## config.mk

```make
export PLATFORM = ihp-sg13g2
export DESIGN_NAME = calc_op_sequencer
export DESIGN_NICKNAME = d
export VERILOG_FILES = /design/src/rtl/calc_pkg.sv /design/src/rtl/calc_restoring_div.sv /design/src/rtl/calc_op_sequencer.sv
export SDC_FILE = /design/constraint.sdc
export NUM_CORES = 1
export LEC_CHECK = 0
export BUFFER_PORTS_ARGS = -buffer_cell sg13g2_buf_2
export CORE_UTILIZATION = 55
export DETAILED_ROUTE_END_ITERATION = 8
export MAX_ROUTING_LAYER = Metal4
export PLACE_DENSITY = 0.84
export SLEW_MARGIN = 10
export SYNTH_ARGS = -nofsm -noshare
export SYNTH_HDL_FRONTEND = slang
export SYNTH_SLANG_ARGS = --single-unit
```

## constraint.sdc

```tcl
create_clock -name clk -period 2.9 [get_ports clk]
set_clock_uncertainty 0.1 [all_clocks]
set_input_delay 0.29 -clock clk [delete_from_list [all_inputs] [get_ports clk]]
set_output_delay 0.29 -clock clk [all_outputs]
set_load 0.005 [all_outputs]
```

## src/rtl/calc_pkg.sv

```systemverilog
// Shared types and constants for the calculator arithmetic sequencer.
package calc_pkg;

    localparam int CALC_WIDTH = 32;

    typedef enum logic [1:0] {
        OP_ADD = 2'b00,
        OP_SUB = 2'b01,
        OP_MUL = 2'b10,
        OP_DIV = 2'b11
    } calc_op_t;

    typedef enum logic [1:0] {
        IDLE = 2'b00,
        MUL  = 2'b01,
        DIV  = 2'b10,
        DONE = 2'b11
    } seq_state_t;

endpackage

```

## src/rtl/calc_restoring_div.sv

```systemverilog
// Restoring divider, one quotient bit per enable, MSB first.
// quotient/remainder present the values after the pending step, so the caller samples them on its last enable.
module calc_restoring_div #(
    parameter int WIDTH = 32
) (
    input  logic             clk,
    input  logic             rst_n,
    input  logic             load,
    input  logic             en,
    input  logic [WIDTH-1:0] dividend,
    input  logic [WIDTH-1:0] divisor,
    output logic [WIDTH-1:0] quotient,
    output logic [WIDTH-1:0] remainder
);

    logic [WIDTH-1:0] quo_q, rem_q, dvs_q;
    logic [WIDTH:0]   shifted, trial;

    always_comb begin
        shifted = {rem_q, quo_q[WIDTH-1]};
        trial   = shifted - {1'b0, dvs_q};
        if (trial[WIDTH]) begin
            remainder = shifted[WIDTH-1:0];
            quotient  = {quo_q[WIDTH-2:0], 1'b0};
        end else begin
            remainder = trial[WIDTH-1:0];
            quotient  = {quo_q[WIDTH-2:0], 1'b1};
        end
    end

    always_ff @(posedge clk or negedge rst_n) begin
        if (!rst_n) begin
            quo_q <= '0;
            rem_q <= '0;
            dvs_q <= '0;
        end else if (load) begin
            quo_q <= dividend;
            rem_q <= '0;
            dvs_q <= divisor;
        end else if (en) begin
            quo_q <= quotient;
            rem_q <= remainder;
        end
    end

endmodule

```

## src/rtl/calc_op_sequencer.sv

```systemverilog
// Multi-cycle add/sub/shift-add-mul/restoring-div sequencer with registered result and done pulse.
// Define CALC_DIV_EN to build the divider; otherwise op=11 reports an error like divide-by-zero.
//
// state | meaning
// IDLE  | ready=1, waiting for start
// MUL   | one shift-add step per cycle, WIDTH cycles
// DIV   | one restoring-division step per cycle, WIDTH cycles
// DONE  | done=1 for one cycle, then back to IDLE
module calc_op_sequencer
    import calc_pkg::*;
#(
    parameter int WIDTH = CALC_WIDTH
) (
    input  logic             clk,
    input  logic             reset_n,
    input  logic             start,
    input  logic [1:0]       op,
    input  logic [WIDTH-1:0] operand_a,
    input  logic [WIDTH-1:0] operand_b,
    output logic             ready,
    output logic             done,
    output logic [WIDTH-1:0] result,
    output logic [WIDTH-1:0] remainder,
    output logic             err
);

    localparam int CNT_W = $clog2(WIDTH) + 1;
    localparam logic [CNT_W-1:0] LAST = CNT_W'(WIDTH - 1);

    seq_state_t       state;
    logic [CNT_W-1:0] cnt;
    logic [WIDTH-1:0] mcand, hi, lo;
    logic [WIDTH:0]   mul_sum;

    // Product lives in {hi, lo}: lo starts as the multiplier and is shifted out LSB first.
    assign mul_sum = {1'b0, hi} + {1'b0, (lo[0] ? mcand : '0)};

`ifdef CALC_DIV_EN
    logic             div_load;
    logic [WIDTH-1:0] div_quo, div_rem;

    assign div_load = (state == IDLE) && start && (op == OP_DIV) && (operand_b != '0);

    calc_restoring_div #(.WIDTH(WIDTH)) u_div (
        .clk       (clk),
        .rst_n     (reset_n),
        .load      (div_load),
        .en        (state == DIV),
        .dividend  (operand_a),
        .divisor   (operand_b),
        .quotient  (div_quo),
        .remainder (div_rem)
    );
`endif

    always_ff @(posedge clk or negedge reset_n) begin
        if (!reset_n) begin
            state     <= IDLE;
            cnt       <= '0;
            mcand     <= '0;
            hi        <= '0;
            lo        <= '0;
            ready     <= 1'b1;
            done      <= 1'b0;
            result    <= '0;
            remainder <= '0;
            err       <= 1'b0;
        end else begin
            done <= 1'b0;
            case (state)
                IDLE: begin
                    if (start) begin
                        ready <= 1'b0;
                        cnt   <= '0;
                        case (op)
                            OP_ADD: begin
                                {err, result} <= {1'b0, operand_a} + {1'b0, operand_b};
                                remainder     <= '0;
                                done          <= 1'b1;
                                state         <= DONE;
                            end
                            OP_SUB: begin
                                result    <= operand_a - operand_b;
                                err       <= (operand_b > operand_a);
                                remainder <= '0;
                                done      <= 1'b1;
                                state     <= DONE;
                            end
                            OP_MUL: begin
                                mcand <= operand_a;
                                hi    <= '0;
                                lo    <= operand_b;
                                state <= MUL;
                            end
                            default: begin
`ifdef CALC_DIV_EN
                                if (operand_b != '0) begin
                                    state <= DIV;
                                end else begin
                                    result    <= '0;
                                    remainder <= '0;
                                    err       <= 1'b1;
                                    done      <= 1'b1;
                                    state     <= DONE;
                                end
`else
                                result    <= '0;
                                remainder <= '0;
                                err       <= 1'b1;
                                done      <= 1'b1;
                                state     <= DONE;
`endif
                            end
                        endcase
                    end
                end
                MUL: begin
                    hi  <= mul_sum[WIDTH:1];
                    lo  <= {mul_sum[0], lo[WIDTH-1:1]};
                    cnt <= cnt + CNT_W'(1);
                    if (cnt == LAST) begin
                        result    <= {mul_sum[0], lo[WIDTH-1:1]};
                        err       <= |mul_sum[WIDTH:1];
                        remainder <= '0;
                        done      <= 1'b1;
                        state     <= DONE;
                    end
                end
`ifdef CALC_DIV_EN
                DIV: begin
                    cnt <= cnt + CNT_W'(1);
                    if (cnt == LAST) begin
                        result    <= div_quo;
                        remainder <= div_rem;
                        err       <= 1'b0;
                        done      <= 1'b1;
                        state     <= DONE;
                    end
                end
`endif
                DONE: begin
                    ready <= 1'b1;
                    state <= IDLE;
                end
                default: begin
                    ready <= 1'b1;
                    state <= IDLE;
                end
            endcase
        end
    end

endmodule

```

# Word level (Yosys, flattened, before mapping)
# Index checks and enable logic that the tools add are counted.
# word_totals
reg_bits,171
out_inout_bits,67
# classes
addsub,4
magnitude_cmp,1
n_eq_ne,8
n_mux,31
bitwise_logic,1
reduce_logical,10
# ops
op,count
two-way mux 32 bit,10
one-hot mux 32 bit (2 select lines),4
one-hot mux 32 bit (3 select lines),1
adder 32 x 32 -> 33 bit,2
> comparator 32 bit,1
OR reduction 32 bit,1
subtractor 32 bit,1
one-hot mux 6 bit (2 select lines),1
adder 6 x 1 -> 6 bit (second input constant),1
== test 6 x 5 -> 1 bit (second input constant),1
two-way mux 1 bit,6
two-way mux 2 bit,3
two-way mux 6 bit,1
!= test 2 bit (second input constant),3
one-hot mux 1 bit (2 select lines),3
AND reduction 2 bit,3
AND reduction 3 bit,2
== test 2 x 1 -> 1 bit (second input constant),2
logical NOT 2 bit,2
one-hot mux 2 bit (2 select lines),1
AND reduction 4 bit,1
one-hot mux 1 bit (3 select lines),1
== test 2 bit (second input constant),1
!= test 2 x 1 -> 1 bit (second input constant),1
other kinds (2),2

# Longest topological paths before layout
# Gate-level depths: netlist of the first run.
# logic_depth
depth_word,5
ltp_mapped,21
depth_no_buf,16

# Worst setup path before layout of the first run
# No wires, ideal clock.
# synth_path
kind,input-to-reg
start,input operand_a[0]
end,register result[31]
setup_time_ps,127
arrival_ps,2493
t_required_ps,2673
slack_ps,180
cell_stages,20
path_buffers,4
cell_sequence,buf_16 nand2b_1 a221oi_1 or4_2 nand4_1 a221oi_1 buf_2 nand4_1 a221oi_1 buf_4 a221oi_1 or4_1 a221oi_1 or2_2 buf_8 a21o_2 o21ai_1 mux2_1 xnor2_1 o21ai_1
# synth_via
elab_chain_len,4
word_cells_on_any_way,5
# synth_rtl
item,line,rtl
from (decl),calc_op_sequencer.sv:18,"input logic [WIDTH-1:0] operand_a,"
subtractor 32 bit or adder 32 x 32 -> 33 bit (tied branches),"calc_op_sequencer.sv:83, calc_op_sequencer.sv:77",
one-hot mux 32 bit (3 select lines) (*),calc_op_sequencer.sv:75,case (op)
two-way mux 32 bit (*),calc_op_sequencer.sv:72,if (start) begin
one-hot mux 32 bit (2 select lines) (*),calc_op_sequencer.sv:70,case (state)
to (signal assigned),calc_op_sequencer.sv:77,"{err, result} <= {1'b0, operand_a} + {1'b0, operand_b};"
to (signal assigned),calc_op_sequencer.sv:83,result <= operand_a - operand_b;
to (signal assigned),calc_op_sequencer.sv:122,"result <= {mul_sum[0], lo[WIDTH-1:1]};"
to (decl),calc_op_sequencer.sv:22,"output logic [WIDTH-1:0] result,"
# Every way passes the cells marked *; elsewhere a longest branch is shown, timed or not. The select of a mux whose other input is x is not followed.
# A chain may end at the register's enable or synchronous reset.

# Worst setup path in the final report of the first run
# layout_path
start,register lo[0]
end,register hi[12]
# layout_via
elab_chain_len,3
# layout_rtl
item,line,rtl
from (decl),calc_op_sequencer.sv:32,"logic [WIDTH-1:0] mcand, hi, lo;"
from (signal assigned),calc_op_sequencer.sv:92,lo <= operand_b;
from (signal assigned),calc_op_sequencer.sv:119,"lo <= {mul_sum[0], lo[WIDTH-1:1]};"
two-way mux 32 bit,calc_op_sequencer.sv:36,"assign mul_sum = {1'b0, hi} + {1'b0, (lo[0] ? mcand : '0)};"
adder 32 x 32 -> 33 bit,calc_op_sequencer.sv:36,
one-hot mux 32 bit (2 select lines),calc_op_sequencer.sv:70,
to (signal assigned),calc_op_sequencer.sv:118,hi <= mul_sum[WIDTH:1];
to (decl),calc_op_sequencer.sv:32,
# No other way between the ends.

==> results.sh, run 1 <==
export IMPL_violations="fanout limit, setup timing"
export IMPL_track_usage=0.161
export IMPL_wirelength_um=52000
export IMPL_ys_seq_area_frac=0.300
export IMPL_worstSetupPathType="flip-flop to flip-flop"
export IMPL_die_h_um=238
export IMPL_min_period_over_period=1.03
export IMPL_taps=0
export IMPL_hold_slack_ns=0.0264
export IMPL_dp_hpwl_um=39600
export IMPL_min_to="mcand[10]$_DFFE_PN0P_"
export IMPL_cap_viol_max_count=0
export IMPL_grt_pass1_vias=12432
export IMPL_grt_pass1_wl_um=80700
export IMPL_gp_congestion=0.661
export IMPL_r2r_slack_ns=-0.08
export IMPL_vias=13430
export IMPL_antenna_left=0
export IMPL_fmax_mhz=336
export IMPL_grt_max_degree=17
export IMPL_slew_violations=0
export IMPL_rows=53
export IMPL_yosysWarnings=1
export IMPL_wl_per_cell_um=26.0
export IMPL_end_kind="flip-flop"
export IMPL_yosys_cell_types_count=37
export IMPL_clockBufferDepth=3
export IMPL_cts_tree="built"
export IMPL_fin_crit_ns=2.98
export IMPL_htreeDepth=5
export IMPL_drtIter0Drc=1200
export IMPL_rsz0062_at_grt="true"
export IMPL_dieArea_sq_mm=0.0567
export IMPL_leakage_nw=1140
export IMPL_syn_avg_cell_area_sq_um=12.4
export IMPL_cp_start_kind="flip-flop"
export IMPL_seqPwrFrac=0.385
export IMPL_power_frac_comb=0.415
export IMPL_port_buffers=103
export IMPL_grt_antenna_before_repair=0
export IMPL_worstHoldPathCells=3
export IMPL_clk_latency_ns=0.37
export IMPL_worst_path_max_fanout=8
export IMPL_layout_common_cells="226 x buf_1, 197 x o21ai_1, 190 x a21oi_1"
export IMPL_cts_num_sinks=139
export IMPL_switching_share=0.358
export IMPL_netlist_area_sq_mm=0.0227
export IMPL_ys_ff_latch=139
export IMPL_placed_cells=1909
export IMPL_final_cells=2004
export IMPL_finish_net_count=2064
export IMPL_ir_drop_uv=9000
export IMPL_root_buffer="buf_8"
export IMPL_layout_drive_gt1_share=0.0978
export IMPL_p_total_mw=11.9
export IMPL_hp_class="input port to flip-flop"
export IMPL_fin_setup_tns_ns=-0.0771
export IMPL_cts_buffers=49
export IMPL_first_pass_iters=5
export IMPL_io_pins=136
export IMPL_crit_arrival_ns=3.11
export IMPL_worstPathRequired_ns=3.03
export IMPL_via_per_inst=6.70
export IMPL_fin_ws_ns=-0.0771
export IMPL_outcome="finished, violations left"
export IMPL_reg2regPathDepth=27
export IMPL_p_int_mw=7.64
export IMPL_slew_headroom=0.798
export IMPL_switching_power_mw=4.25
export IMPL_path_clk_slew_ns=0.02
export IMPL_timing_rr_end="hi[12]$_DFFE_PN0P_"
export IMPL_drcViolationCount=0
export IMPL_p_clk_frac=0.200
export IMPL_power_density_mw_per_mm2=476
export IMPL_overflow=0
export IMPL_diodes=0
export IMPL_finalSetupViolations=1
export IMPL_tightest_slew_ns=0.508
export IMPL_initial_core_util=0.560
export IMPL_drv_fanout=1
export IMPL_chipWidth_um=238
export IMPL_core_area_sq_mm=0.0406
export IMPL_finalHoldViolCount=0
export IMPL_synthCells=1828
export IMPL_syn2layout_area_growth_pct=10.1
export IMPL_mostFrequentLayoutCell="buf_1"
export IMPL_min_from="operand_a[10]"
export IMPL_rr_startpoint="lo[0]$_DFFE_PN0P_"
kinds of logic (layout without fill, tap and decap cells):
| family | after synthesis | count (layout) | share of synthesized area |
|---|---|---|---|
| AND/OR/NAND/NOR | 672 | 672 | 0.253 |
| AO/OA/AOI/OAI | 511 | 511 | 0.222 |
| buffers and inverters | 356 | 501 | 0.126 |
| flip-flops | 139 | 139 | 0.300 |
| XOR/XNOR | 120 | 120 | 0.0767 |
| multiplexers | 29 | 29 | 0.0232 |
| other | 1 | 32 | 0.000320 |
cell type report:
class	count	area (sq um)
clock buffers	49	1500
clock inverters	11	59.9
fillers	2077	15600
inverters	93	510
multi-input cells	1332	13100
flip-flops and latches	139	6830
tie cells	32	232
repair buffers	348	2780
synthesized netlist by cell type:
| cell type | n | area share |
|---|---|---|
| a21oi_1 | 192 | 0.077 |
| nand4_1 | 16 | 0.0077 |
| nor3_1 | 34 | 0.014 |
| and3_1 | 11 | 0.0062 |
| dfrbpq_1 | 139 | 0.30 |
| or2_1 | 31 | 0.012 |
| o21ai_1 | 197 | 0.079 |
| nor2_1 | 155 | 0.050 |
| a22oi_1 | 55 | 0.026 |
| xor2_1 | 41 | 0.026 |
| and4_1 | 7 | 0.0045 |
| nor3_2 | 2 | 0.0014 |
| tielo | 1 | 0.00032 |
| or4_1 | 7 | 0.0045 |
| mux2_1 | 29 | 0.023 |
| nand2b_1 | 52 | 0.021 |
| nand3_1 | 61 | 0.024 |
| buf_8 | 10 | 0.010 |
| a221oi_1 | 29 | 0.019 |
| xnor2_1 | 79 | 0.050 |
| nand2_1 | 177 | 0.057 |
| a21oi_2 | 2 | 0.0013 |
| inv_1 | 91 | 0.022 |
| or2_2 | 1 | 0.00048 |
| or3_1 | 6 | 0.0034 |
| inv_2 | 2 | 0.00064 |
| a21o_2 | 1 | 0.00064 |
| or4_2 | 1 | 0.00072 |
| buf_1 | 188 | 0.060 |
| nor2b_1 | 28 | 0.011 |
| nand3b_1 | 7 | 0.0039 |
| and2_1 | 58 | 0.023 |
| a21o_1 | 35 | 0.020 |
| buf_16 | 1 | 0.0020 |
| buf_2 | 43 | 0.017 |
| buf_4 | 21 | 0.013 |
| nor4_1 | 18 | 0.0086 |
how the worst max path moves through the flow:
stage                                  start  slack, ns                endpoint  cells past startpoint
final                      lo[0]$_DFFE_PN0P_      -0.08      hi[12]$_DFFE_PN0P_                     27
after global routing       lo[0]$_DFFE_PN0P_      -0.19      hi[12]$_DFFE_PN0P_                     27
after CTS                 hi[11]$_DFFE_PN0P_      0.003         err$_DFFE_PN0P_                     17
after detailed placement        operand_a[0]      -0.06  result[31]$_DFFE_PN0P_                     19
after global placement          operand_a[0]      -0.01  result[31]$_DFFE_PN0P_                     19
after floorplan                 operand_a[0]       0.18  result[31]$_DFFE_PN0P_                     20
registers in the layout, indices dropped and copies added (netlist names):
| signal | flops |
|---|---|
| result | 32 |
| state | 2 |
| hi | 32 |
| done | 1 |
| cnt | 6 |
| ready | 1 |
| lo | 32 |
| mcand | 32 |
| err | 1 |
stage by stage:
stage	utilization	worst slack [ns]	instance area [sq um]
finish	0.616	-0.0771	25000
global route	0.616	-0.187	25000
CTS	0.607	0.00280	24700
detailed placement	0.569	-0.0603	23100
global placement	0.569	-0.0114	23100
floorplan	-	0.180	22900
critical path: stages, from the launching register on:
cell and delay, ns:
dfrbpq_2 0.23, buf_2 0.10, nand3b_1 0.10, nand3b_1 0.14, nand3_1 0.10, and4_1 0.20, a21o_1 0.12, buf_2 0.09
or2_1 0.07, a22oi_1 0.06, o21ai_1 0.13, xor2_1 0.19, buf_1 0.11, buf_1 0.07, buf_1 0.08, buf_1 0.08
buf_1 0.07, buf_1 0.07, buf_1 0.07, buf_1 0.07, buf_1 0.08, buf_1 0.08, buf_1 0.07, buf_1 0.07
buf_1 0.06, buf_1 0.07, buf_1 0.07, o21ai_1 0.07
power groups by stage:
stage          Combinational (mW)  Sequential, mW  Clock, mW
6_report                     4.94            4.58       2.38
5_1_grt                      5.41            4.66       2.48
4_1_cts                      4.61            4.54       2.38
3_5_place_dp                 4.50            4.55          0
3_3_place_gp                 4.36            4.51          0
2_1_floorplan                3.82            4.14          0
metal layers:
layer   track usage  wire length [um]  up-vias  share of wire
Metal1            -                 -     6509              -
Metal2        0.296             25100     6070           0.48
Metal3        0.174             21700      851           0.42
Metal4      0.00881              5220        0           0.10
Metal5            -                 0        -              0
timing repair:
action / in CTS / in global routing
resized for setup: 0 / 29
setup buffers: 1 / 34
hold buffers: 0 / 0
setup endpoints to repair: 1 / 2
pin swaps: 0 / 21
endpoints found under the hold margin: 0 / 0
No activity file was read; power rests on OpenSTA's default activity.
==> run 2: changes to the inputs <==
Settings changed: CORE_MARGIN from default to 18.
==> results.sh, run 2 (synthesized netlist as in run 1, its figures left out) <==
export IMPL_outcome="finished, violations left"
export IMPL_violations="fanout limit"
export IMPL_end_kind="flip-flop"
export IMPL_layout_common_cells="212 x buf_1, 197 x o21ai_1, 191 x a21oi_1"
export IMPL_fin_crit_ns=2.85
export IMPL_die_h_um=239
export IMPL_slew_headroom=0.809
export IMPL_drtIter0Drc=1093
export IMPL_via_per_inst=6.55
export IMPL_cts_buffers=49
export IMPL_fin_setup_tns_ns=0
export IMPL_cp_cell_sequence="buf_1 > inv_1 > a21o_1 > nor4_1 > and4_1 > a21o_1 > buf_1 > or2_1 > a22oi_1 > o21ai_1 > xor2_1 > nand3_1 > nor4_2 > nand4_1 > or4_1 > nor3_2 > and4_1 > a221oi_1"
export IMPL_wl_per_cell_um=25.7
export IMPL_grt_antenna_before_repair=0
export IMPL_rsz0062_at_grt="true"
export IMPL_chipWidth_um=239
export IMPL_vias=13065
export IMPL_worstSetupPathType="flip-flop to flip-flop"
export IMPL_grt_max_degree=17
export IMPL_seqPwrFrac=0.385
export IMPL_hold_slack_ns=0.0206
export IMPL_p_int_mw=7.62
export IMPL_worstPathRequired_ns=3.04
export IMPL_final_cells=1994
export IMPL_finalHoldViolCount=0
export IMPL_htreeDepth=5
export IMPL_cp_num_buf_inv=3
export IMPL_switching_share=0.354
export IMPL_slowest_stage="or4_1"
export IMPL_track_usage=0.160
export IMPL_cp_start_kind="flip-flop"
export IMPL_placed_cells=1923
export IMPL_cp_top_family="simple AND/OR/NAND/NOR gates"
export IMPL_leakage_nw=1130
export IMPL_crit_arrival_ns=3.00
export IMPL_grt_pass1_vias=12638
export IMPL_fmax_mhz=350
export IMPL_cts_num_sinks=139
export IMPL_hp_class="input port to flip-flop"
export IMPL_syn2layout_area_growth_pct=10.3
export IMPL_root_buffer="buf_8"
export IMPL_slew_violations=0
export IMPL_cts_tree="built"
export IMPL_tightest_slew_ns=0.480
export IMPL_overflow=0
export IMPL_drcViolationCount=0
export IMPL_layout_drive_gt1_share=0.100
export IMPL_cpPeakStageDelay_ns=0.26
export IMPL_gp_congestion=0.646
export IMPL_dp_hpwl_um=40400
export IMPL_switching_power_mw=4.18
export IMPL_first_pass_iters=5
export IMPL_ir_drop_uv=9570
export IMPL_worst_path_max_fanout=7
export IMPL_path_clk_slew_ns=0.02
export IMPL_core_area_sq_mm=0.0406
export IMPL_dieArea_sq_mm=0.0572
export IMPL_placed_area_sq_mm=0.0232
export IMPL_finish_net_count=2054
export IMPL_port_buffers=103
export IMPL_clockBufferDepth=3
export IMPL_diodes=0
export IMPL_mostFrequentLayoutCell="buf_1"
export IMPL_power_density_mw_per_mm2=471
export IMPL_initial_core_util=0.560
export IMPL_grt_pass1_wl_um=81300
export IMPL_antenna_left=0
export IMPL_clk_latency_ns=0.37
export IMPL_utilization=0.617
export IMPL_p_clk_frac=0.201
export IMPL_fillCellCount=2096
export IMPL_taps=0
export IMPL_drv_fanout=1
export IMPL_final_area_sq_mm=0.0251
export IMPL_wirelength_um=51200
export IMPL_min_period_over_period=0.984
export IMPL_finalSetupViolations=0
export IMPL_cap_viol_max_count=0
export IMPL_power_frac_comb=0.414
export IMPL_io_pins=136
export IMPL_rows=53
[run 2: changes by cell type in the layout (fill, tap and decap cells not counted), sizes merged]
cell         change
buf             -11
dlygate4sd3      +1
[run 2: power groups by stage]
| stage | logic (mW) | registers, mW | clock network [mW] |
|---|---|---|---|
| 2_1_floorplan | 3.82 | 4.14 | 0 |
| 3_3_place_gp | 4.44 | 4.50 | 0 |
| 3_5_place_dp | 4.62 | 4.53 | 0 |
| 4_1_cts | 4.69 | 4.52 | 2.37 |
| 5_1_grt | 5.38 | 4.63 | 2.47 |
| 6_report | 4.89 | 4.55 | 2.37 |
[run 2: layout make-up]
class / count / area [sq um] / area share
Inverter: 93 / 510 / 0.0203
Multi-Input combinational cell: 1332 / 13100 / 0.524
Sequential cell: 139 / 6820 / 0.272
Tie cell: 32 / 232 / 0.00927
Clock inverter: 11 / 59.9 / 0.00239
Timing Repair Buffer: 338 / 2800 / 0.112
Clock buffer: 49 / 1500 / 0.0600
[run 2: worst register-to-register path: stages (launching register included)]
cell      delay, ns
dfrbpq_2       0.21
buf_1          0.10
inv_1          0.11
a21o_1         0.14
nor4_1         0.15
and4_1         0.22
a21o_1         0.12
buf_1          0.10
or2_1          0.08
a22oi_1        0.06
o21ai_1        0.15
xor2_1         0.19
nand3_1        0.17
nor4_2         0.12
nand4_1        0.15
or4_1          0.26
nor3_2         0.08
and4_1         0.16
a221oi_1       0.07
[run 2: repair_timing]
| action | 4_1_cts | 5_1_grt |
|---|---|---|
| hold buffers | 1 | 0 |
| setup buffers | 0 | 10 |
| endpoints found under the setup margin | 2 | 3 |
| gates resized for setup | 3 | 23 |
| hold endpoints to repair | 1 | 0 |
| pin swaps | 1 | 23 |
| gates cloned | 0 | 0 |
[run 2: per-layer routing]
metal   wire (um)  global-route usage
Metal4       4130              0.0119
Metal2      25800               0.292
Metal5          0                   -
Metal3      21300               0.173
[run 2: worst paths after layout]
path                                    start                endpoint  slack [ns]  depth (start not counted)
max reg2reg                 lo[0]$_DFFE_PN0P_         err$_DFFE_PN0P_        0.05                         18
min in group asynchronous             reset_n  result[25]$_DFFE_PN0P_        0.08                          1
min                              operand_a[8]    mcand[8]$_DFFE_PN0P_        0.02                          3
max in group asynchronous             reset_n   result[6]$_DFFE_PN0P_        1.83                          4
min reg2reg                lo[23]$_DFFE_PN0P_      lo[23]$_DFFE_PN0P_        0.18                          2
max                         lo[0]$_DFFE_PN0P_         err$_DFFE_PN0P_        0.05                         18
[run 2: per-stage QoR]
step,setup slack (ns),power (mW)
2_1_floorplan,0.180,7.96
3_3_place_gp,-0.0134,8.95
3_5_place_dp,-0.0798,9.16
4_1_cts,0.00110,11.6
5_1_grt,-0.118,12.5
6_report,0.0461,11.8
